This run uses the ASAP7 PDK with modified .lib files. The gates' delay, capacitance and power values were changed, so the results differ from those of the original ASAP7. The other PDK files (.lef, .gds, wire RC) are unchanged.

[config.mk]
export PLATFORM = asap7
export DESIGN_NAME = adder_sequencer
export DESIGN_NICKNAME = d
export VERILOG_FILES = /design/src/rtl/adder_seq_pkg.sv /design/src/rtl/adder_sequencer_prefixadder.sv /design/src/rtl/adder_sequencer.sv
export SDC_FILE = /design/constraint.sdc
export NUM_CORES = 1
export LEC_CHECK = 0
export ABC_AREA = 1
export BC_NLDM_LIB_FILES = /design/modified/asap7sc7p5t_AO_RVT_FF_nldm_211120.lib /design/modified/asap7sc7p5t_INVBUF_RVT_FF_nldm_220122.lib /design/modified/asap7sc7p5t_OA_RVT_FF_nldm_211120.lib /design/modified/asap7sc7p5t_SIMPLE_RVT_FF_nldm_211120.lib /design/modified/asap7sc7p5t_SEQ_RVT_FF_nldm_220123.lib
export BUFFER_PORTS_ARGS = -buffer_cell BUFx2_ASAP7_75t_R
export CORE_MARGIN = 1
export CORE_UTILIZATION = 55
export CORNER = BC
export DETAILED_ROUTE_END_ITERATION = 12
export PLACE_DENSITY = 0.89
export SYNTH_ARGS = -nofsm -noshare
export SYNTH_HDL_FRONTEND = slang
export SYNTH_SLANG_ARGS = --single-unit
export TNS_END_PERCENT = 5
[constraint.sdc]
# times in ps, capacitances in fF
create_clock -name clk -period 830 [get_ports clk]
set_input_delay 41.5 -clock clk [delete_from_list [all_inputs] [get_ports clk]]
set_output_delay 41.5 -clock clk [all_outputs]
set_load 5 [all_outputs]
[src/rtl/adder_seq_pkg.sv]
// Shared types and constants for the byte-serial add/subtract engine.
package adder_seq_pkg;

  typedef enum logic [1:0] {
    IDLE = 2'd0,
    RUN  = 2'd1,
    DONE = 2'd2
  } addseq_state_t;

  localparam int BYTE_W = 8;
  localparam int NREQ   = 2;

endpackage

[src/rtl/adder_sequencer_prefixadder.sv]
// 8-bit Kogge-Stone prefix adder: the byte datapath of adder_sequencer.
module prefixadder
  import adder_seq_pkg::*;
(
  input  logic [BYTE_W-1:0] a,
  input  logic [BYTE_W-1:0] b,
  input  logic              cin,
  output logic [BYTE_W-1:0] s,
  output logic              cout
);

  logic [BYTE_W-1:0] g0, p0, g1, p1;
  logic [BYTE_W-1:0] g2, p2, g3, p3;
  logic [BYTE_W:0]   c;

  assign g0 = a & b;
  assign p0 = a ^ b;

  always_comb begin
    g1 = g0;
    p1 = p0;
    for (int i = 1; i < BYTE_W; i++) begin
      g1[i] = g0[i] | (p0[i] & g0[i-1]);
      p1[i] = p0[i] & p0[i-1];
    end
    g2 = g1;
    p2 = p1;
    for (int i = 2; i < BYTE_W; i++) begin
      g2[i] = g1[i] | (p1[i] & g1[i-2]);
      p2[i] = p1[i] & p1[i-2];
    end
    g3 = g2;
    p3 = p2;
    for (int i = 4; i < BYTE_W; i++) begin
      g3[i] = g2[i] | (p2[i] & g2[i-4]);
      p3[i] = p2[i] & p2[i-4];
    end
  end

  // Group terms span bit 0..i, so cin folds in with one AND-OR.
  assign c    = {g3 | (p3 & {BYTE_W{cin}}), cin};
  assign s    = p0 ^ c[BYTE_W-1:0];
  assign cout = c[BYTE_W];

endmodule

[src/rtl/adder_sequencer.sv]
// Round-robin shared byte-serial W-bit add/subtract engine.
// Define ADDSEQ_SUB_EN to honour req_sub; otherwise every op is an add.
module adder_sequencer
  import adder_seq_pkg::*;
#(
  parameter int NBYTES = 4
) (
  input  logic                  clk,
  input  logic                  rst_n,
  input  logic [1:0]            req_valid,
  output logic [1:0]            req_ready,
  input  logic [8*NBYTES-1:0]   req_a0,
  input  logic [8*NBYTES-1:0]   req_b0,
  input  logic [8*NBYTES-1:0]   req_a1,
  input  logic [8*NBYTES-1:0]   req_b1,
  input  logic [1:0]            req_sub,
  output logic                  rsp_valid,
  input  logic                  rsp_ready,
  output logic                  rsp_id,
  output logic [8*NBYTES-1:0]   rsp_sum,
  output logic                  rsp_cout,
  output logic                  rsp_ovf,
  output logic                  busy
);

  localparam int W  = NBYTES * BYTE_W;
  localparam int CW = (NBYTES > 1) ? $clog2(NBYTES) : 1;

  addseq_state_t     state;
  logic [CW-1:0]     cnt;
  logic [W-1:0]      a_q, b_q, sum_q;
  logic              carry, ptr, id_q;
  logic              cout_q, ovf_q;
  logic [NREQ-1:0]   grant;
  logic              sel, op_sub, accept;
  logic [BYTE_W-1:0] s_byte;
  logic              c_byte;

  // ptr holds the last requester served; a tie goes to the other one.
  always_comb begin
    grant = '0;
    unique case (req_valid)
      2'b01:   grant = 2'b01;
      2'b10:   grant = 2'b10;
      2'b11:   grant = ptr ? 2'b01 : 2'b10;
      default: grant = '0;
    endcase
  end

  assign req_ready = (state == IDLE) ? grant : '0;
  assign accept    = |(req_valid & req_ready);
  assign sel       = grant[1];

`ifdef ADDSEQ_SUB_EN
  assign op_sub = req_sub[sel];
`else
  logic unused_sub;
  assign unused_sub = ^req_sub;
  assign op_sub     = 1'b0;
`endif

  prefixadder u_add (
    .a    (a_q[BYTE_W-1:0]),
    .b    (b_q[BYTE_W-1:0]),
    .cin  (carry),
    .s    (s_byte),
    .cout (c_byte)
  );

  always_ff @(posedge clk or negedge rst_n) begin
    if (!rst_n) begin
      state  <= IDLE;
      cnt    <= '0;
      a_q    <= '0;
      b_q    <= '0;
      sum_q  <= '0;
      carry  <= 1'b0;
      ptr    <= 1'b1;
      id_q   <= 1'b0;
      cout_q <= 1'b0;
      ovf_q  <= 1'b0;
    end else begin
      unique case (state)
        IDLE: begin
          if (accept) begin
            a_q   <= sel ? req_a1 : req_a0;
            b_q   <= (sel ? req_b1 : req_b0) ^ {W{op_sub}};
            carry <= op_sub;
            id_q  <= sel;
            cnt   <= '0;
            state <= RUN;
          end
        end
        RUN: begin
          // Result fills from the top; operands drain from the bottom.
          sum_q <= (sum_q >> BYTE_W) | (W'(s_byte) << (W - BYTE_W));
          a_q   <= a_q >> BYTE_W;
          b_q   <= b_q >> BYTE_W;
          carry <= c_byte;
          if (cnt == CW'(NBYTES - 1)) begin
            cout_q <= c_byte;
            ovf_q  <= (a_q[BYTE_W-1] == b_q[BYTE_W-1]) &
                      (s_byte[BYTE_W-1] != a_q[BYTE_W-1]);
            state  <= DONE;
          end else begin
            cnt <= cnt + CW'(1);
          end
        end
        DONE: begin
          if (rsp_ready) begin
            ptr   <= id_q;
            state <= IDLE;
          end
        end
        default: state <= IDLE;
      endcase
    end
  end

  assign rsp_valid = (state == DONE);
  assign busy      = (state != IDLE);
  assign rsp_id    = id_q;
  assign rsp_sum   = sum_q;
  assign rsp_cout  = cout_q;
  assign rsp_ovf   = ovf_q;

endmodule

[asap7_excerpts/config.mk]
# Excerpt of asap7/config.mk
# The design's config.mk overrides what is set with ?=.
export DONT_USE_CELLS          = *x1p*_ASAP7* *xp*_ASAP7*
export DONT_USE_CELLS          += SDF* ICG*
export PLACE_DENSITY ?= 0.60
export MIN_ROUTING_LAYER       ?= M2
export MIN_CLK_ROUTING_LAYER   ?= M4
export MAX_ROUTING_LAYER       ?= M7
[asap7_excerpts/tech.lef]
# Excerpt of asap7/lef/asap7_tech_1x_201209.lef
LAYER M1
  TYPE ROUTING ;
  DIRECTION VERTICAL ;
  PITCH 0.036 ;
  WIDTH 0.018 ;
END M1
LAYER M2
  TYPE ROUTING ;
  DIRECTION HORIZONTAL ;
  WIDTH 0.018 ;
  PITCH 0.045 0.036 ;
END M2
LAYER M3
  TYPE ROUTING ;
  DIRECTION VERTICAL ;
  PITCH 0.036 ;
  WIDTH 0.018 ;
END M3
LAYER M4
  TYPE ROUTING ;
  DIRECTION HORIZONTAL ;
  PITCH 0.048 ;
  WIDTH 0.024 ;
END M4
LAYER M5
  TYPE ROUTING ;
  DIRECTION VERTICAL ;
  PITCH 0.048 ;
  WIDTH 0.024 ;
END M5
LAYER M6
  TYPE ROUTING ;
  DIRECTION HORIZONTAL ;
  PITCH 0.064 ;
  WIDTH 0.032 ;
END M6
LAYER M7
  TYPE ROUTING ;
  DIRECTION VERTICAL ;
  PITCH 0.064 ;
  WIDTH 0.032 ;
  TYPE ROUTING ;
  DIRECTION VERTICAL ;
END M7
# Excerpt of asap7/lef/asap7sc7p5t_28_R_1x_220121a.lef
SITE asap7sc7p5t
  CLASS CORE ;
  SIZE 0.054 BY 0.270 ;
END asap7sc7p5t
[asap7_excerpts/setRC.tcl]
# Excerpt of asap7/setRC.tcl
# Resistance in kohm and capacitance in fF, per um of wire. Final timing uses extracted values instead.
set_layer_rc -layer M2 -resistance 4.62311E-02 -capacitance 1.84542E-01
set_layer_rc -layer M3 -resistance 3.63251E-02 -capacitance 1.53955E-01
set_layer_rc -layer M4 -resistance 2.03083E-02 -capacitance 1.89434E-01
set_layer_rc -layer M5 -resistance 1.93005E-02 -capacitance 1.71593E-01
set_layer_rc -layer M6 -resistance 1.18619E-02 -capacitance 1.76146E-01
set_layer_rc -layer M7 -resistance 1.25311E-02 -capacitance 1.47030E-01
set_wire_rc -signal -resistance 3.23151E-02 -capacitance 1.73323E-01
set_wire_rc -clock -resistance 5.13971E-02 -capacitance 1.44549E-01
[asap7_excerpts/modified/cells.lib]
/* modified .lib: these are not the original PDK's values */
/* Excerpt of the modified library that the flow read. It holds, for a selection of cell families,
   the type with the most instances after synthesis of run 1. It also covers part of the worst setup
   path after synthesis of run 1. Delay tables are given for some arcs of that path, cut to the rows
   and columns near its slews and loads. Where several tables fit an arc's edges, the slowest sets
   its delay; tables that set no delay on this path are left out. The other tables are samples, cut
   to their first index points. Units and nominal conditions, the same in each file, are given once.
   Other cells, attributes and tables are omitted. */
/* /design/modified/asap7sc7p5t_AO_RVT_FF_nldm_211120.lib (modified) */
library (asap7sc7p5t_AO_RVT_FF_nldm_211120) {
  delay_model : table_lookup;
  capacitive_load_unit (1,ff);
  leakage_power_unit : "1pW";
  time_unit : "1ps";
  voltage_unit : "1V";
  nom_voltage : 0.77;
  lu_table_template (delay_template_7x7_x1) {
    variable_1 : input_net_transition;
    variable_2 : total_output_net_capacitance;
  }
  power_lut_template (power_template_7x7_x1) {
    variable_1 : input_transition_time;
    variable_2 : total_output_net_capacitance;
  }
  cell (AO21x1_ASAP7_75t_R) {
    area : 0.08748;
    leakage_power () {
      value : 86.1159;
    }
    pin (Y) {
      direction : output;
      function : "(A1 * A2) + (B)";
      timing () {
        related_pin : "A1";
        timing_sense : positive_unate;
        timing_type : combinational;
        cell_rise (delay_template_7x7_x1) {
          index_1 ("20, 40, 80");
          index_2 ("1.44, 2.88, 5.76, 11.52");
          values ( \
            "16.7783, 20.8412, 28.4798, 43.4771", \
            "18.7964, 22.9089, 30.6268, 45.6997", \
            "21.6123, 25.7876, 33.5255, 48.6191" \
          );
        }
      }
      internal_power () {
        related_pin : "B";
        when : "(!A1 * !A2)";
        rise_power (power_template_7x7_x1) {
          index_1 ("5, 10, 20");
          index_2 ("0.72, 1.44");
          values ( \
            "0.067264, 0.0704284", \
            "0.0640343, 0.0666382", \
            "0.0621432, 0.0645035" \
          );
        }
      }
    }
    pin (A1) {
      direction : input;
      capacitance : 0.688209;
    }
    pin (A2) {
      direction : input;
      capacitance : 0.703932;
    }
    pin (B) {
      direction : input;
      capacitance : 0.704254;
    }
  }
  cell (AO22x1_ASAP7_75t_R) {
    area : 0.13122;
    pin (Y) {
      direction : output;
      function : "(A1 * A2) + (B1 * B2)";
      timing () {
        related_pin : "A2";
        timing_sense : positive_unate;
        timing_type : combinational;
        when : "(A1 * !B1 * !B2)";
        cell_rise (delay_template_7x7_x1) {
          index_1 ("10, 20, 40");
          index_2 ("0.72, 1.44");
          values ( \
            "17.2465, 19.6405", \
            "20.1076, 22.4975", \
            "24.254, 26.6656" \
          );
        }
      }
    }
    pin (A1) {
      direction : input;
      capacitance : 0.460784;
    }
    pin (A2) {
      direction : input;
      capacitance : 0.500713;
    }
    pin (B1) {
      direction : input;
      capacitance : 0.487829;
    }
    pin (B2) {
      direction : input;
      capacitance : 0.517403;
    }
  }
}
/* /design/modified/asap7sc7p5t_INVBUF_RVT_FF_nldm_220122.lib (modified) */
library (asap7sc7p5t_INVBUF_RVT_FF_nldm_211120) {
  lu_table_template (delay_template_7x7_x1) {
    variable_1 : input_net_transition;
    variable_2 : total_output_net_capacitance;
  }
  cell (BUFx2_ASAP7_75t_R) {
    area : 0.0729;
    leakage_power () {
      value : 90.4577;
    }
    pin (Y) {
      direction : output;
      function : "A";
      timing () {
        related_pin : "A";
        timing_sense : positive_unate;
        timing_type : combinational;
        cell_fall (delay_template_7x7_x1) {
          index_1 ("10, 20");
          index_2 ("2.88, 5.76");
          values ( \
            "30.8687, 37.646", \
            "36.4791, 43.2613" \
          );
        }
      }
    }
    pin (A) {
      direction : input;
      capacitance : 0.530879;
    }
  }
  cell (INVx1_ASAP7_75t_R) {
    area : 0.04374;
    leakage_power () {
      value : 29.0284;
    }
    pin (Y) {
      direction : output;
      function : "!A";
    }
    pin (A) {
      direction : input;
      capacitance : 0.704227;
    }
  }
  cell (INVx2_ASAP7_75t_R) {
    area : 0.05832;
    pin (Y) {
      direction : output;
      function : "!A";
      timing () {
        related_pin : "A";
        timing_sense : negative_unate;
        timing_type : combinational;
        cell_rise (delay_template_7x7_x1) {
          index_1 ("20, 40, 80");
          index_2 ("5.76, 11.52, 23.04");
          values ( \
            "17.5812, 26.0505, 42.7853", \
            "23.4877, 33.6812, 50.7322", \
            "31.5607, 45.3518, 65.9827" \
          );
        }
      }
    }
    pin (A) {
      direction : input;
      capacitance : 1.36006;
    }
  }
}
/* /design/modified/asap7sc7p5t_OA_RVT_FF_nldm_211120.lib (modified) */
library (asap7sc7p5t_OA_RVT_FF_nldm_211120) {
  lu_table_template (delay_template_7x7_x1) {
    variable_1 : input_net_transition;
    variable_2 : total_output_net_capacitance;
  }
  cell (OA211x2_ASAP7_75t_R) {
    area : 0.11664;
    leakage_power () {
      value : 79.1064;
    }
    pin (Y) {
      direction : output;
      function : "(A1 * B * C) + (A2 * B * C)";
      timing () {
        related_pin : "A1";
        timing_sense : positive_unate;
        timing_type : combinational;
        cell_rise (delay_template_7x7_x1) {
          index_1 ("5, 10");
          index_2 ("1.44, 2.88, 5.76");
          values ( \
            "32.5231, 37.3691, 45.3728", \
            "34.9082, 39.5934, 47.6356" \
          );
        }
      }
    }
    pin (A1) {
      direction : input;
      capacitance : 0.600694;
    }
    pin (A2) {
      direction : input;
      capacitance : 0.633165;
    }
    pin (B) {
      direction : input;
      capacitance : 0.485089;
    }
    pin (C) {
      direction : input;
      capacitance : 0.49646;
    }
  }
}
/* /design/modified/asap7sc7p5t_SIMPLE_RVT_FF_nldm_211120.lib (modified) */
library (asap7sc7p5t_SIMPLE_RVT_FF_nldm_250407) {
  lu_table_template (delay_template_7x7) {
    variable_1 : input_net_transition;
    variable_2 : total_output_net_capacitance;
  }
  power_lut_template (power_template_7x7) {
    variable_1 : input_transition_time;
    variable_2 : total_output_net_capacitance;
  }
  cell (AND3x1_ASAP7_75t_R) {
    area : 0.08748;
    cell_leakage_power : 78.6684;
    leakage_power () {
      value : 78.6684;
    }
    pin (Y) {
      direction : output;
      function : "(A * B * C)";
      timing () {
        related_pin : "A";
        timing_sense : positive_unate;
        timing_type : combinational;
        cell_rise (delay_template_7x7) {
          index_1 ("5, 10");
          index_2 ("0.72, 1.44");
          values ( \
            "19.7223, 22.9277", \
            "21.2946, 24.4822" \
          );
        }
      }
    }
    pin (A) {
      direction : input;
      capacitance : 0.757854;
    }
    pin (B) {
      direction : input;
      capacitance : 0.710439;
    }
    pin (C) {
      direction : input;
      capacitance : 0.748684;
    }
  }
  cell (FAx1_ASAP7_75t_R) {
    area : 0.20412;
    cell_leakage_power : 141.067;
    leakage_power () {
      value : 141.067;
    }
    pin (CON) {
      direction : output;
      function : "(!A * !B) + (!A * !CI) + (!B * !CI)";
      timing () {
        related_pin : "A";
        timing_sense : negative_unate;
        timing_type : combinational;
        cell_rise (delay_template_7x7) {
          index_1 ("5, 10, 20");
          index_2 ("0.72, 1.44, 2.88");
          values ( \
            "18.6813, 23.7086, 33.6526", \
            "20.4825, 25.5267, 35.5002", \
            "23.7775, 28.8214, 38.82" \
          );
        }
      }
    }
    pin (SN) {
      direction : output;
      function : "(A * B * !CI) + (A * !B * CI) + (!A * B * CI) + (!A * !B * !CI)";
    }
    pin (A) {
      direction : input;
      capacitance : 2.10458;
    }
    pin (B) {
      direction : input;
      capacitance : 2.30924;
    }
    pin (CI) {
      direction : input;
      capacitance : 1.70083;
    }
  }
  cell (NAND2x1_ASAP7_75t_R) {
    area : 0.08748;
    cell_leakage_power : 72.2926;
    leakage_power () {
      value : 72.2926;
    }
    pin (Y) {
      direction : output;
      function : "(!A) + (!B)";
      timing () {
        related_pin : "B";
        timing_sense : negative_unate;
        timing_type : combinational;
        cell_rise (delay_template_7x7) {
          index_1 ("20, 40");
          index_2 ("5.76, 11.52, 23.04");
          values ( \
            "34.5254, 55.6133, 97.436", \
            "44.0034, 65.209, 107.104" \
          );
        }
      }
    }
    pin (A) {
      direction : input;
      capacitance : 1.42425;
    }
    pin (B) {
      direction : input;
      capacitance : 1.42633;
    }
  }
  cell (NOR2x1_ASAP7_75t_R) {
    area : 0.08748;
    cell_leakage_power : 33.9459;
    leakage_power () {
      value : 33.9459;
    }
    pin (Y) {
      direction : output;
      function : "(!A * !B)";
      timing () {
        related_pin : "A";
        timing_sense : negative_unate;
        timing_type : combinational;
        cell_rise (delay_template_7x7) {
          index_1 ("5, 10");
          index_2 ("0.72, 1.44, 2.88");
          values ( \
            "8.58054, 10.9695, 15.642", \
            "10.1218, 12.587, 17.2829" \
          );
        }
      }
      internal_power () {
        related_pin : "B";
        rise_power (power_template_7x7) {
          index_1 ("5, 10, 20");
          index_2 ("0.72, 1.44, 2.88");
          values ( \
            "0.3147, 0.321972, 0.327822", \
            "0.306614, 0.312645, 0.320593", \
            "0.305185, 0.308245, 0.313314" \
          );
        }
      }
    }
    pin (A) {
      direction : input;
      capacitance : 1.05676;
    }
    pin (B) {
      direction : input;
      capacitance : 1.07106;
    }
  }
  cell (OR4x1_ASAP7_75t_R) {
    area : 0.10206;
    cell_leakage_power : 64.1927;
    leakage_power () {
      value : 64.1927;
    }
    pin (Y) {
      direction : output;
      function : "(A) + (B) + (C) + (D)";
      timing () {
        related_pin : "A";
        timing_sense : positive_unate;
        timing_type : combinational;
        cell_rise (delay_template_7x7) {
          index_1 ("5, 10, 20");
          index_2 ("0.72, 1.44");
          values ( \
            "14.3988, 17.3718", \
            "16.4562, 19.4327", \
            "19.2921, 22.328" \
          );
        }
      }
    }
    pin (A) {
      direction : input;
      capacitance : 0.821163;
    }
    pin (B) {
      direction : input;
      capacitance : 0.767056;
    }
    pin (C) {
      direction : input;
      capacitance : 0.765418;
    }
    pin (D) {
      direction : input;
      capacitance : 0.788054;
    }
  }
  cell (TIEHIx1_ASAP7_75t_R) {
    area : 0.04374;
    cell_leakage_power : 0.475665;
    leakage_power () {
      value : 0.475665;
    }
    pin (H) {
      direction : output;
      function : "1";
    }
  }
  cell (XOR2x2_ASAP7_75t_R) {
    area : 0.16038;
    cell_leakage_power : 146.68;
    leakage_power () {
      value : 146.68;
    }
    pin (Y) {
      direction : output;
      function : "(A * !B) + (!A * B)";
      timing () {
        related_pin : "A";
        timing_sense : non_unate;
        timing_type : combinational;
        cell_rise (delay_template_7x7) {
          index_1 ("5, 10");
          index_2 ("1.44, 2.88");
          values ( \
            "37.3187, 41.4953", \
            "39.6893, 43.8726" \
          );
        }
      }
    }
    pin (A) {
      direction : input;
      capacitance : 1.31449;
    }
    pin (B) {
      direction : input;
      capacitance : 1.4279;
    }
  }
}
/* /design/modified/asap7sc7p5t_SEQ_RVT_FF_nldm_220123.lib (modified) */
library (asap7sc7p5t_SEQ_RVT_FF_nldm_220123) {
  lu_table_template (delay_template_7x7) {
    variable_1 : input_net_transition;
    variable_2 : total_output_net_capacitance;
  }
  power_lut_template (passive_power_template_7x1) {
    variable_1 : input_transition_time;
  }
  cell (DFFASRHQNx1_ASAP7_75t_R) {
    area : 0.37908;
    leakage_power () {
      value : 167.79;
    }
    pin (QN) {
      direction : output;
      function : "IQN";
      timing () {
        related_pin : "CLK";
        timing_sense : non_unate;
        timing_type : rising_edge;
        cell_fall (delay_template_7x7) {
          index_1 ("5, 10");
          index_2 ("0.72, 1.44");
          values ( \
            "48.2096, 53.3817", \
            "50.2321, 55.4108" \
          );
        }
      }
    }
    pin (CLK) {
      direction : input;
      capacitance : 0.52831;
      internal_power () {
        when : "(!D * !RESETN * !SETN * !QN)";
        rise_power (passive_power_template_7x1) {
          index_1 ("5, 10, 20");
          values ( \
            "0.25422, 0.250542, 0.246979" \
          );
        }
      }
    }
    pin (D) {
      direction : input;
      capacitance : 0.6546;
    }
    pin (RESETN) {
      direction : input;
      capacitance : 0.843054;
    }
    pin (SETN) {
      direction : input;
      capacitance : 1.22268;
    }
    ff (IQN,IQNN) {
      clear : "!SETN";
      clocked_on : "CLK";
      next_state : "!D";
      preset : "!RESETN";
    }
  }
}
The following results are with the modified .lib, not the original.
; ---- Yosys cells after proc, flatten, opt, wreduce, memory -nomap -nowiden
; Cells that the tools add are included.
; W data, S select, Z words.
[classes]
n_addsub = 1
eq_ne = 12
n_mux = 18
n_bitwise = 59
reduce_logical = 10
[op_table]
columns = cell, count
row1 = $mux W32, 4
row2 = $pmux W32 S2, 2
row3 = $and A1 B1 Y1, 35
row4 = $or A24 B32 Y32, 1
row5 = $or A1 B1 Y1, 17
row6 = $and A8 B8 Y8, 2
row7 = $xor A8 B8 Y8, 2
row8 = $mux W2, 7
row9 = $pmux W2 S3, 2
row10 = $eq A2 B2 Y1 const B, 4
row11 = $or A8 B8 Y8, 1
row12 = $reduce_and A2 Y1, 4
row13 = $ne A2 B2 Y1 const B, 3
row14 = $reduce_and A3 Y1, 2
row15 = $eq A2 B1 Y1 const B, 2
row16 = $pmux W2 S2, 1
row17 = $reduce_bool A2 Y1, 2
row18 = $add A2 B1 Y2 const B, 1
row19 = $and A2 B2 Y2, 1
row20 = $logic_not A2 Y1, 1
row21 = $ne A2 B1 Y1 const B, 1
row22 = $pmux W1 S2, 1
row23 = $reduce_or A2 Y1, 1
row24 = $eq A1 B1 Y1, 1
row25 = other kinds (2), 2
[word_totals]
ff_bits = 105
inputBits = 135
out_inout_bits = 39
word_cells = 110

; ---- Longest topological paths before layout
; Gate-level depths: netlist of run 1.
[depth]
word_depth = 11
mapped_depth = 12
depth_no_buf = 12

; ---- By module
; Synthesis of run 1 repeated with hierarchy kept, for this count alone.
[hier_totals]
cells_unflattened = 888
hier_area_um2 = 110.910
[modules_own_cells]
columns = mod, n_inst, cells_each, area_each_um2, seq_area_each_um2
row1 = adder_sequencer, 1, 796, 102.016, 39.803
row2 = prefixadder, 1, 92, 8.894, 0.000

; ---- Worst setup path after synthesis of run 1
; No wires, ideal clock.
[synth_path]
kind = flip-flop to flip-flop
startpoint = register state[1]
endpoint = register a_q[29]
setup_ps = 19.6
t_arrival_ps = 295.4
required_ps = 810.4
path_slack_ps = 515.0
path_stages_with_launch = 9
path_buffers = 3
synth_period_minus_slack_ps = 315.0
cell_sequence = DFFASRHQNx1 -> BUFx2 -> NAND2x1 -> AOI21x1 -> INVx2 -> AO21x1 -> BUFx3 -> BUFx3 -> AO22x1
[synth_via]
elab_chain_cells = 6
word_cells_on_any_way = 9
cone_classes = eq/ne: 2 / mux: 2 / bitwise: 1 / reduce/logical: 4
[synth_lines]
columns = item, line
row1 = from (decl), adder_sequencer.sv:29  ; addseq_state_t state;
row2 = from (signal assigned), adder_sequencer.sv:72  ; state <= IDLE;
row3 = from (signal assigned), adder_sequencer.sv:91  ; state <= RUN;
row4 = from (signal assigned), adder_sequencer.sv:104  ; state <= DONE;
row5 = $logic_not A2 Y1, "adder_sequencer.sv:50, adder_sequencer.sv:83"
row6 = $mux W2, adder_sequencer.sv:50  ; assign req_ready = (state == IDLE) ? grant : '0;
row7 = $and A2 B2 Y2, adder_sequencer.sv:51  ; assign accept = |(req_valid & req_ready);
row8 = $reduce_or A2 Y1, adder_sequencer.sv:51
row9 = $ne A2 B2 Y1 (no source line), -
row10 = $reduce_and A2 Y1 (no source line), -
row11 = to (signal assigned), adder_sequencer.sv:86  ; a_q <= sel ? req_a1 : req_a0;
row12 = to (signal assigned), adder_sequencer.sv:97  ; a_q <= a_q >> BYTE_W;
row13 = to (decl), adder_sequencer.sv:31  ; logic [W-1:0] a_q, b_q, sum_q;
; Several ways; a longest one is shown, not always the timed one.
; A chain may end at the register's enable or synchronous reset.

; ---- Worst setup path after layout of run 1
[layout_path]
startpoint = register ptr
endpoint = output req_ready[1]
[layout_via]
elab_chain_cells = 3
[layout_lines]
columns = item, line
row1 = from (decl), adder_sequencer.sv:32  ; logic carry, ptr, id_q;
row2 = from (signal assigned), adder_sequencer.sv:111  ; ptr <= id_q;
row3 = $mux W2, adder_sequencer.sv:45  ; 2'b11: grant = ptr ? 2'b01 : 2'b10;
row4 = $pmux W2 S3, adder_sequencer.sv:42  ; unique case (req_valid)
row5 = $mux W2, adder_sequencer.sv:50
row6 = to (decl), adder_sequencer.sv:11  ; output logic [1:0] req_ready,
; Every way passes these cells.

; ---- Use of the excerpt's cells after synthesis of run 1
[synth_cells_by_type]
columns = lib_cell, count, area_um2
row1 = NOR2x1, 151, 13.209
row2 = AO21x1, 145, 12.685
row3 = INVx1, 142, 6.211
row4 = DFFASRHQNx1, 105, 39.803
row5 = AND3x1, 50, 4.374
row6 = BUFx2, 43, 3.135
row7 = AO22x1, 14, 1.837
row8 = OA211x2, 13, 1.516
row9 = NAND2x1, 13, 1.137
row10 = XOR2x2, 3, 0.481
row11 = INVx2, 2, 0.117
row12 = FAx1, 1, 0.204
row13 = OR4x1, 1, 0.102
row14 = TIEHIx1, 1, 0.044
row15 = other types (9), 106, 12.393
row16 = all cells, 790, 97.249

; ---- Slew, load and delay along the worst setup path after synthesis of run 1
; No wires, ideal clock.
[synth_path_start]
kind = flip-flop to flip-flop
launch_clock_arrival_ps = 0.0
[synth_arcs]
columns = lib_cell, arc, edge_in_out, in_slew_ps, fanout, load_fF, arc_delay_ps
row1 = DFFASRHQNx1, CLK to QN, rise to fall, 0.0, 1, 0.53, 44.8
row2 = BUFx2, A to Y, fall to fall, 17.3, 6, 4.25, 38.2
row3 = NAND2x1, B to Y, fall to rise, 24.8, 4, 8.42, 46.6
row4 = AOI21x1, B to Y, rise to fall, 77.4, 5, 3.44, 23.8
row5 = INVx2, A to Y, fall to rise, 30.7, 6, 6.28, 21.6
row6 = AO21x1, A1 to Y, rise to rise, 27.9, 4, 3.06, 22.1
row7 = BUFx3, A to Y, rise to rise, 21.2, 10, 6.96, 38.8
row8 = BUFx3, A to Y, rise to rise, 30.8, 10, 4.95, 38.6
row9 = AO22x1, A2 to Y, rise to rise, 24.4, 1, 0.65, 20.8
[synth_path_end]
t_arrival_ps = 295.4
required_ps = 810.4
path_slack_ps = 515.0

The following results are with the modified .lib, not the original.
==> run metrics, run 1 <==
status completed; Fmax achieved roughly 1600 MHz; HP Class in -> reg; antenna diode count 0; Worst Setup EP req_ready[1]; TritonCTS clock tree done; number of global-route vias before repair around 8,000; CP startpoint ptr; die outline area between 200 and 250 sq um; Pwr per Cell Area around 9500 nW/um^2; area occupied by multi-input gates 47.1 sq um; Critical R2R Capture b_q[20]; Finished Layout Cells approximately 1,300; Final period util 0.746; FF-to-FF setup slack roughly 260 ps; Final GP Congestion between 0.5 and 0.6; top fanout value on the critical path just under 60; Final Instance Area roughly 130 sq um; RSZ-0062 raised after global routing false; CTS root buf BUFx4; FF+latch count, synth roughly 110; Mean Syn Cell Area roughly 0.12 sq um; max-slew violation count 0; DRC Markers 0; Critical-path top delay cell BUFx3; Most used DFF post-synth DFFASRHQNx1; post-synthesis cell type count 23; DRT antenna net count 0; DR vias/cell a little over 6; WP data arrival about 580 ps; CP Launch Type flop; final hold slack about 7.2 ps; H-tree Lvls 3; Vias 7,919; Worst EP required between 700 and 800 ps; first-pass detailed-route iteration total 4; Mapped Cells 790; Slew @ Worst Pin about 290 ps; M3 WL post-DR about 1.1 mm; fillers between 700 and 800; setup bufs post-CTS 0; Async SR Flop Fraction 1.00; row cnt 48; Final Net Count 1,306; number of max-cap violations 0; Crit. End Element output pin; Setup CP Type reg -> out; peak supply drop between 0.004 and 0.005 V; DR WL/cell approximately 1.7 um; path depth of the worst reg2reg path 8; io pins between 150 and 200; Port Buffers approximately 170; initial core utilization 0.567; # setup viols final 0; Crit path max-delay family buffers and inverters; CP bufs+invs 2; Tmin final slightly above 600 ps; cts bufs inserted 9; core area between 150 and 200 sq um; final worst slack 211 ps; leakage power 54.6 nW; TNS Setup 0 ps; pre-CTS WS between 200 and 300 ps; Worst-Skew Late Latency between 90 and 100 ps; CTS clock-pin slew for the worst setup and hold paths around 40 ps; cells along the critical path OAI21x1, BUFx3, NOR2x1, BUFx2; wire length on M4 about 290 um; sequential-to-total area share from yosys stat 0.409; number of hold violations in the final report 0; Crit path largest cell delay around 130 ps; power after layout approximately 1.2 mW; clock buffer depth 2; Rel. slew slack 0.104; area delta synth->final 29.3%; Worst path depth 4; die height about 15 um; CTS Sinks between 100 and 150; dpl cells ~1,100; Placed Area around 110 sq um; global-route wire length before repair between 3 and 4 mm; GRT Total Usage 0.115; share of layout cells above drive strength 1 0.316; Layout Utilization 0.734; clk_skew 6.12 ps; final WL ~2.1 mm; R2R Path Start ptr; grt ovf 0; Mapped Area ~97 sq um; Starting DRT DRC Count 259; Storage cell area around 40 sq um; yosys warns 1; Detailed Place HPWL approximately 1.4 mm; largest net degree at the start of global routing between 70 and 80; M2 wire length between 600 and 700 um; DIE WIDTH ~15 um
[how the worst min path moves through the flow]
stage,to,slack [ps],depth (start not counted),startpoint
2_1_floorplan,ptr,7,0,rst_n
6_report,b_q[21],7,6,req_b1[21]
5_1_grt,b_q[21],2,6,req_b1[21]
3_5_place_dp,rsp_ovf,52,1,rsp_ovf
4_1_cts,ptr,3,4,rsp_ready
3_3_place_gp,rsp_ovf,51,1,rsp_ovf
[registers in the layout, indices dropped and copies added, names as in the netlist]
signal,count
rsp_ovf,1
rsp_cout,1
state,2
b_q,32
a_q,32
carry,1
rsp_id,1
ptr,1
rsp_sum,32
cnt,2
[report_power, final]
group	switching [mW]	internal (mW)	leakage, nW
registers	0.0829	0.252	10.6
logic	0.538	0.236	42.8
clock network	0.0647	0.0260	1.23
total	0.685	0.514	54.6
[metal layers]
layer  track usage  part of all wire  vias to the layer above
M1               -                 -                     3175
M2           0.229              0.29                     4099
M3           0.249              0.53                      548
M4          0.0475              0.14                       97
M5          0.0327             0.043                        0
M6               0                 0                        0
M7               0                 0                        -
[area by class of cell]
| cell class | count | share of cell area |
|---|---|---|
| clock buffer | 13 | 0.0110 |
| clock inverter | 3 | 0.00359 |
| inverter | 144 | 0.0505 |
| multi-input combinational | 488 | 0.374 |
| sequential | 105 | 0.316 |
| tap | 96 | 0.0223 |
| tie | 105 | 0.0365 |
| timing repair buffer | 317 | 0.185 |
[cells in the final DEF, fill, tap and decap left out, types with 2 or more instances in the layout]
cell type | netlist | layout
AO21x1 | 145 | 145
NAND2x1 | 13 | 13
XOR2x2 | 3 | 3
TIEHIx1 | 1 | 105
OAI21x1 | 2 | 2
AOI22x1 | 2 | 2
AND3x1 | 50 | 50
BUFx3 | 7 | 6
OAI22x1 | 3 | 3
OA211x2 | 13 | 13
DFFASRHQNx1 | 105 | 105
AND2x2 | 16 | 16
INVx2 | 2 | 3
AOI21x1 | 63 | 63
OA21x2 | 2 | 2
AO22x1 | 14 | 14
NOR2x1 | 151 | 150
INVx1 | 142 | 141
INVx3 | 0 | 2
BUFx2 | 43 | 309
BUFx4f | 0 | 4
AOI211x1 | 9 | 9
BUFx4 | 0 | 10
[kinds of logic after synthesis]
family | Yosys count | synth area share
buf+inv | 196 | 0.107
simple gates | 231 | 0.208
fa+ha+maj | 1 | 0.00210
xor+xnor | 3 | 0.00495
compound gates | 253 | 0.269
other cells | 1 | 0.000450
flops | 105 | 0.409
[worst register-to-register path: stages, from the launching register on]
cell and delay [ps]:
DFFASRHQNx1 111, OAI21x1 119, AOI21x1 48, INVx2 34
AO21x1 21, INVx2 80, BUFx3 108, NOR2x1 22
AO21x1 15
[synthesized netlist by cell type, drive strengths merged, types with 2 or more instances]
cell type | instances | share of area
AO21 | 145 | 0.13
AOI21 | 63 | 0.076
AOI211 | 9 | 0.016
AOI22 | 2 | 0.0030
AND3 | 50 | 0.045
AO22 | 14 | 0.019
OAI22 | 3 | 0.0045
XOR2 | 3 | 0.0049
DFFASRHQN | 105 | 0.41
NAND2 | 13 | 0.012
OA211 | 13 | 0.016
AND2 | 16 | 0.014
NOR2 | 151 | 0.14
OAI21 | 2 | 0.0024
INV | 144 | 0.065
OA21 | 2 | 0.0021
BUF | 52 | 0.042
[timing repair]
action                                 in CTS  in global routing
hold buffers                              138                  1
endpoints found under the hold margin      99                  1
gates resized for setup                     0                  0
(Power assumes the default switching activity.)
==> inputs of run 2 (changes only) <==
- CORE_UTILIZATION: 55 -> 50
- PLACE_DENSITY: 0.89 -> 0.86
- clock period: 830 -> 510 ps (I/O delays scaled with it)
The following results are with the modified .lib, not the original.
==> run 2 against run 1 <==
The flow now finishes with violations (negative hold slack). Sequential power is 60% higher. Power is 71% higher. Flip-flop and latch count stayed put. First-iteration DRC count is 11% lower. Setup slack worse by 140 ps. Non-clock buffer count is 112 higher. Wire length is 11% higher. Combinational power is 77% higher. Register-to-register slack worse by 180 ps. Critical path type unchanged. Largest power group unchanged.
==> run metrics, run 2 (synthesis results as in run 1) <==
status finished with violations; failing checks negative hold slack; Detailed Place HPWL roughly 1.4 mm; number of global-route vias before repair between 8,000 and 9,000; Final Instance Area 134 sq um; M2 wire length about 690 um; grt ovf 0; Starting DRT DRC Count between 200 and 250; Final GP Congestion 0.553; fillers 762; core area 191 sq um; R2R Path Start ptr; GRT Total Usage 0.116; row cnt 51; die outline area 254 sq um; Crit. End Element output pin; Tmin final 441 ps; CP startpoint ptr; path depth of the worst reg2reg path 8; area delta synth->final 37.9%; pre-CTS WS ~120 ps; Port Buffers between 150 and 200; antenna diode count 0; peak supply drop around 0.0054 V; WP data arrival approximately 420 ps; HP Class in -> async; first-pass detailed-route iteration total 4; DR WL/cell between 1.5 and 2 um; CTS Sinks between 100 and 150; Resized Gates After CTS 0; setup bufs post-CTS 0; final worst slack approximately 69 ps; commonest non-fill, non-tap cell in the layout BUFx2; CP Launch Type flop; Worst-Skew Late Latency roughly 97 ps; DIE WIDTH between 15 and 20 um; DRC Markers 0; Worst Setup EP req_ready[1]; io pins 174; RSZ-0062 raised after global routing false; Placed Area 115 sq um; initial core utilization 0.509; TNS Setup 0 ps; largest net degree at the start of global routing 87; Fmax achieved 2270 MHz; most frequent cells in the layout BUFx2 (418), NOR2x1 (150), AO21x1 (145); max-slew violation count 0; cts bufs inserted 9; number of max-cap violations 0; Rel. slew slack 0.0936; FF-to-FF setup slack just under 80 ps; Critical R2R Capture b_q[12]; number of hold violations in the final report 10; final WL approximately 2.4 mm; Pwr per Cell Area ~15,000 nW/um^2; Vias approximately 8,600; TritonCTS clock tree done; Final Net Count between 1,000 and 1,500; global-route wire length before repair between 3 and 4 mm; Slew @ Worst Pin between 200 and 300 ps; max layer used M5; share of layout cells above drive strength 1 0.375; CTS root buf BUFx4; leakage power between 50 and 60 nW; top fanout value on the critical path 86; Worst EP required approximately 480 ps; clk_skew between 7 and 8 ps; Final period util 0.865; die height 15.9 um; wire length on M4 around 320 um; CTS clock-pin slew for the worst setup and hold paths roughly 43 ps; Storage cell area around 40 sq um; area occupied by multi-input gates between 40 and 50 sq um; M3 WL post-DR 1.24 mm; Setup CP Type reg -> out; DR vias/cell 6.19; # setup viols final 0; H-tree Lvls 3; final hold slack -16.0 ps; clock buffer depth 2; DRT antenna net count 0
==> run 2: changes by cell type in the layout (fill, tap and decap cells not counted) <==
cell and delta:
INVx6 +1, CKINVDCx5p33 -1, BUFx4f -4, BUFx6f +4
INVx4 +1, INVx5 +2, INVx2 +1, BUFx2 +109
INVx3 -1
==> run 2: per-stage QoR <==
step,instances,power [mW],utilization
2_1_floorplan,894,1.61,-
3_3_place_gp,1126,1.74,0.600
3_5_place_dp,1126,1.76,0.600
4_1_cts,1372,2.02,0.695
5_1_grt,1389,2.14,0.702
6_report,1389,2.06,0.702
==> run 2: routing by layer <==
| metal | vias up | GRT usage |
|---|---|---|
| M1 | 3399 | - |
| M6 | 0 | 0 |
| M5 | 0 | 0.0308 |
| M4 | 102 | 0.0461 |
| M3 | 685 | 0.256 |
| M7 | - | 0 |
| M2 | 4408 | 0.230 |
==> run 2: critical path, cell delays in order, from the launching register on <==
cell and delay [ps]:
DFFASRHQNx1 91, OAI21x1 49, BUFx6f 76, NOR2x1 39, BUFx2 54
==> run 2: layout make-up <==
cell class	instances	area share
multi-input combinational	488	0.351
sequential	105	0.297
timing repair buffer	429	0.237
inverter	144	0.0474
tie	105	0.0343
tap	102	0.0222
clock buffer	10	0.00739
clock inverter	6	0.00391
==> run 2: what timing repair did <==
item                                    in CTS  in global routing
endpoints found under the setup margin       0                  0
hold buffers                               230                 17
hold endpoints to repair                   135                 73
==> run 2: worst min-delay path by stage <==
stage | start | endpoint | slack (ps) | cells past startpoint
global placement | rsp_ovf | rsp_ovf | 51 | 1
floorplan | rst_n | ptr | -9 | 0
finish | rst_n | a_q[0] | -16 | 2
detailed placement | rsp_ovf | rsp_ovf | 51 | 1
CTS | req_a0[3] | a_q[3] | -27 | 5
global route | req_a1[24] | a_q[24] | 0.9 | 6
==> run 2: power by group <==
| part | internal, mW | total, mW | switching [mW] |
|---|---|---|---|
| Combinational | 0.442 | 1.37 | 0.929 |
| Clock | 0.0362 | 0.149 | 0.113 |
| Sequential | 0.411 | 0.536 | 0.126 |
| Total | 0.888 | 2.06 | 1.17 |
==> inputs of run 3 (changes only) <==
--- a/config.mk
+++ b/config.mk
@@ -14,2 +14,3 @@
 export DETAILED_ROUTE_END_ITERATION = 12
+export GPL_ROUTABILITY_DRIVEN = 0
 export PLACE_DENSITY = 0.86
==> constraint.sdc (replaced) <==
# times in ps, capacitances in fF
create_clock -name clk -period 510 [get_ports clk]
set_input_delay 127.5 -clock clk [delete_from_list [all_inputs] [get_ports clk]]
set_output_delay 127.5 -clock clk [all_outputs]
set_load 1 [all_outputs]
The following results are with the modified .lib, not the original.
==> run 3 against run 2 <==
The run now ends clean. Wire length decreased by 21%. First-iteration DRC count rose by 6.5%. Critical path depth fell by 1. Flip-flop and latch count stayed put. Design area decreased by 13%. Hold slack better by 68 ps. Sequential power shrank 0.9%. Critical path type unchanged. Critical endpoint is now rsp_valid.
==> run metrics, run 3 (synthesis results as in run 1) <==
GRT Total Usage 0.0922; core area 191 sq um; TritonCTS clock tree done; number of global-route vias before repair 6,854; Pwr per Cell Area around 16,000 nW/um^2; Setup CP Type reg -> out; cells along the critical path BUFx3, NOR2x1, BUFx2; DR vias/cell 6.31; CTS Sinks 105; die height approximately 16 um; global-route wire length before repair between 3 and 4 mm; Fmax achieved 2250 MHz; WP data arrival 317 ps; Crit path largest cell delay approximately 77 ps; Detailed Place HPWL between 1 and 1.5 mm; final worst slack 65.6 ps; leakage power just under 50 nW; io pins 174; DRT antenna net count 0; top fanout value on the critical path 27; Port Buffers about 170; CTS root buf BUFx4; setup bufs post-CTS 0; commonest non-fill, non-tap cell in the layout BUFx2; path depth of the worst reg2reg path 8; GR Layer Usage M3 0.181; DRC Markers 0; number of hold violations in the final report 0; Worst EP required roughly 380 ps; Crit. End Element output pin; gr busiest metal M2; Tmin final between 400 and 500 ps; Resized Gates After CTS 0; peak supply drop approximately 0.0064 V; area delta synth->final 19.6%; DIE WIDTH 15.9 um; initial core utilization 0.509; Worst Setup EP rsp_valid; Critical R2R Capture a_q[7]; max-slew violation count 0; grt ovf 0; most frequent cells in the layout BUFx2 (170), NOR2x1 (150), AO21x1 (145); CTS clock-pin slew for the worst setup and hold paths 41 ps; Final Net Count 1,174; Final period util 0.871; clock buffer depth 2; Starting DRT DRC Count between 200 and 250; Critical-path top delay cell DFFASRHQNx1; Worst-Skew Late Latency roughly 94 ps; status completed; TNS Setup 0 ps; CP Launch Type flop; first-pass detailed-route iteration total 4; row cnt just over 50; pre-CTS WS 53.9 ps; final hold slack between 50 and 60 ps; Vias approximately 7,200; hold buffer count at CTS 0; R2R Path Start ptr; RSZ-0062 raised after global routing false; Slew @ Worst Pin between 200 and 250 ps; CP startpoint state[1]; # setup viols final 0; share of layout cells above drive strength 1 0.229; largest net degree at the start of global routing 84; clk_skew 6.61 ps; DR WL/cell 1.62 um; number of max-cap violations 0; antenna diode count 0; cts bufs inserted 9; FF-to-FF setup slack between 100 and 150 ps; Rel. slew slack 0.292; die outline area roughly 250 sq um; M2 Resource Use GR 0.202; H-tree Lvls 3; final WL about 1.9 mm; Global Route M4 Usage 0.0424; HP Class reg -> reg
==> run 3: cell types whose count changed in the layout (fill, tap and decap cells not counted) <==
cell,change
BUFx2,-248
BUFx3,+4
BUFx4f,+1
BUFx6f,-1
INVx3,+1
INVx5,-2
INVx6,+1
==> run 3: area by class of cell <==
cell class              instances  area [sq um]
tie cells                     105          4.59
fillers                       982          74.8
multi-input cells             488          47.1
flip-flops and latches        105          39.8
clock inverters                 6         0.510
repair buffers                185          14.0
inverters                     144          6.36
clock buffers                  10          1.04
well taps                     102          2.97
==> run 3: metal layers <==
metal	routed length [um]	vias up
M5	80	0
M4	259	85
M1	-	2911
M3	890	432
M2	623	3799
M6	0	0
M7	0	-
==> run 3: through the flow <==
step | utilization | area [sq um] | total power, mW | std cells
after floorplan | - | 102 | 1.54 | 894
after global placement | 0.601 | 115 | 1.67 | 1129
after detailed placement | 0.601 | 115 | 1.69 | 1129
after CTS | 0.609 | 116 | 1.83 | 1145
after global routing | 0.609 | 116 | 1.92 | 1145
final | 0.609 | 116 | 1.83 | 1145
==> run 3: worst max-delay path, delay by kind of cell, from the launching register on <==
| kind | cells | cell delay, ps |
|---|---|---|
| buffers and inverters | 2 | 112 |
| flip-flops | 1 | 77 |
| AND/OR/NAND/NOR | 1 | 32 |
==> run 3: how the worst min path moves through the flow <==
stage	startpoint	end	slack [ps]	cells past startpoint
5_1_grt	rsp_ready	state[1]	51	4
3_5_place_dp	rsp_ovf	rsp_ovf	52	1
4_1_cts	rsp_ready	state[1]	52	4
3_3_place_gp	rsp_ovf	rsp_ovf	51	1
2_1_floorplan	rsp_ovf	rsp_ovf	49	1
6_report	rsp_ovf	rsp_ovf	52	1
==> run 3: power by group <==
part / switching, mW / total (mW) / internal [mW]
clock: 0.112 / 0.149 / 0.0371
combinational: 0.799 / 1.15 / 0.351
sequential: 0.121 / 0.531 / 0.410
total: 1.03 / 1.83 / 0.798
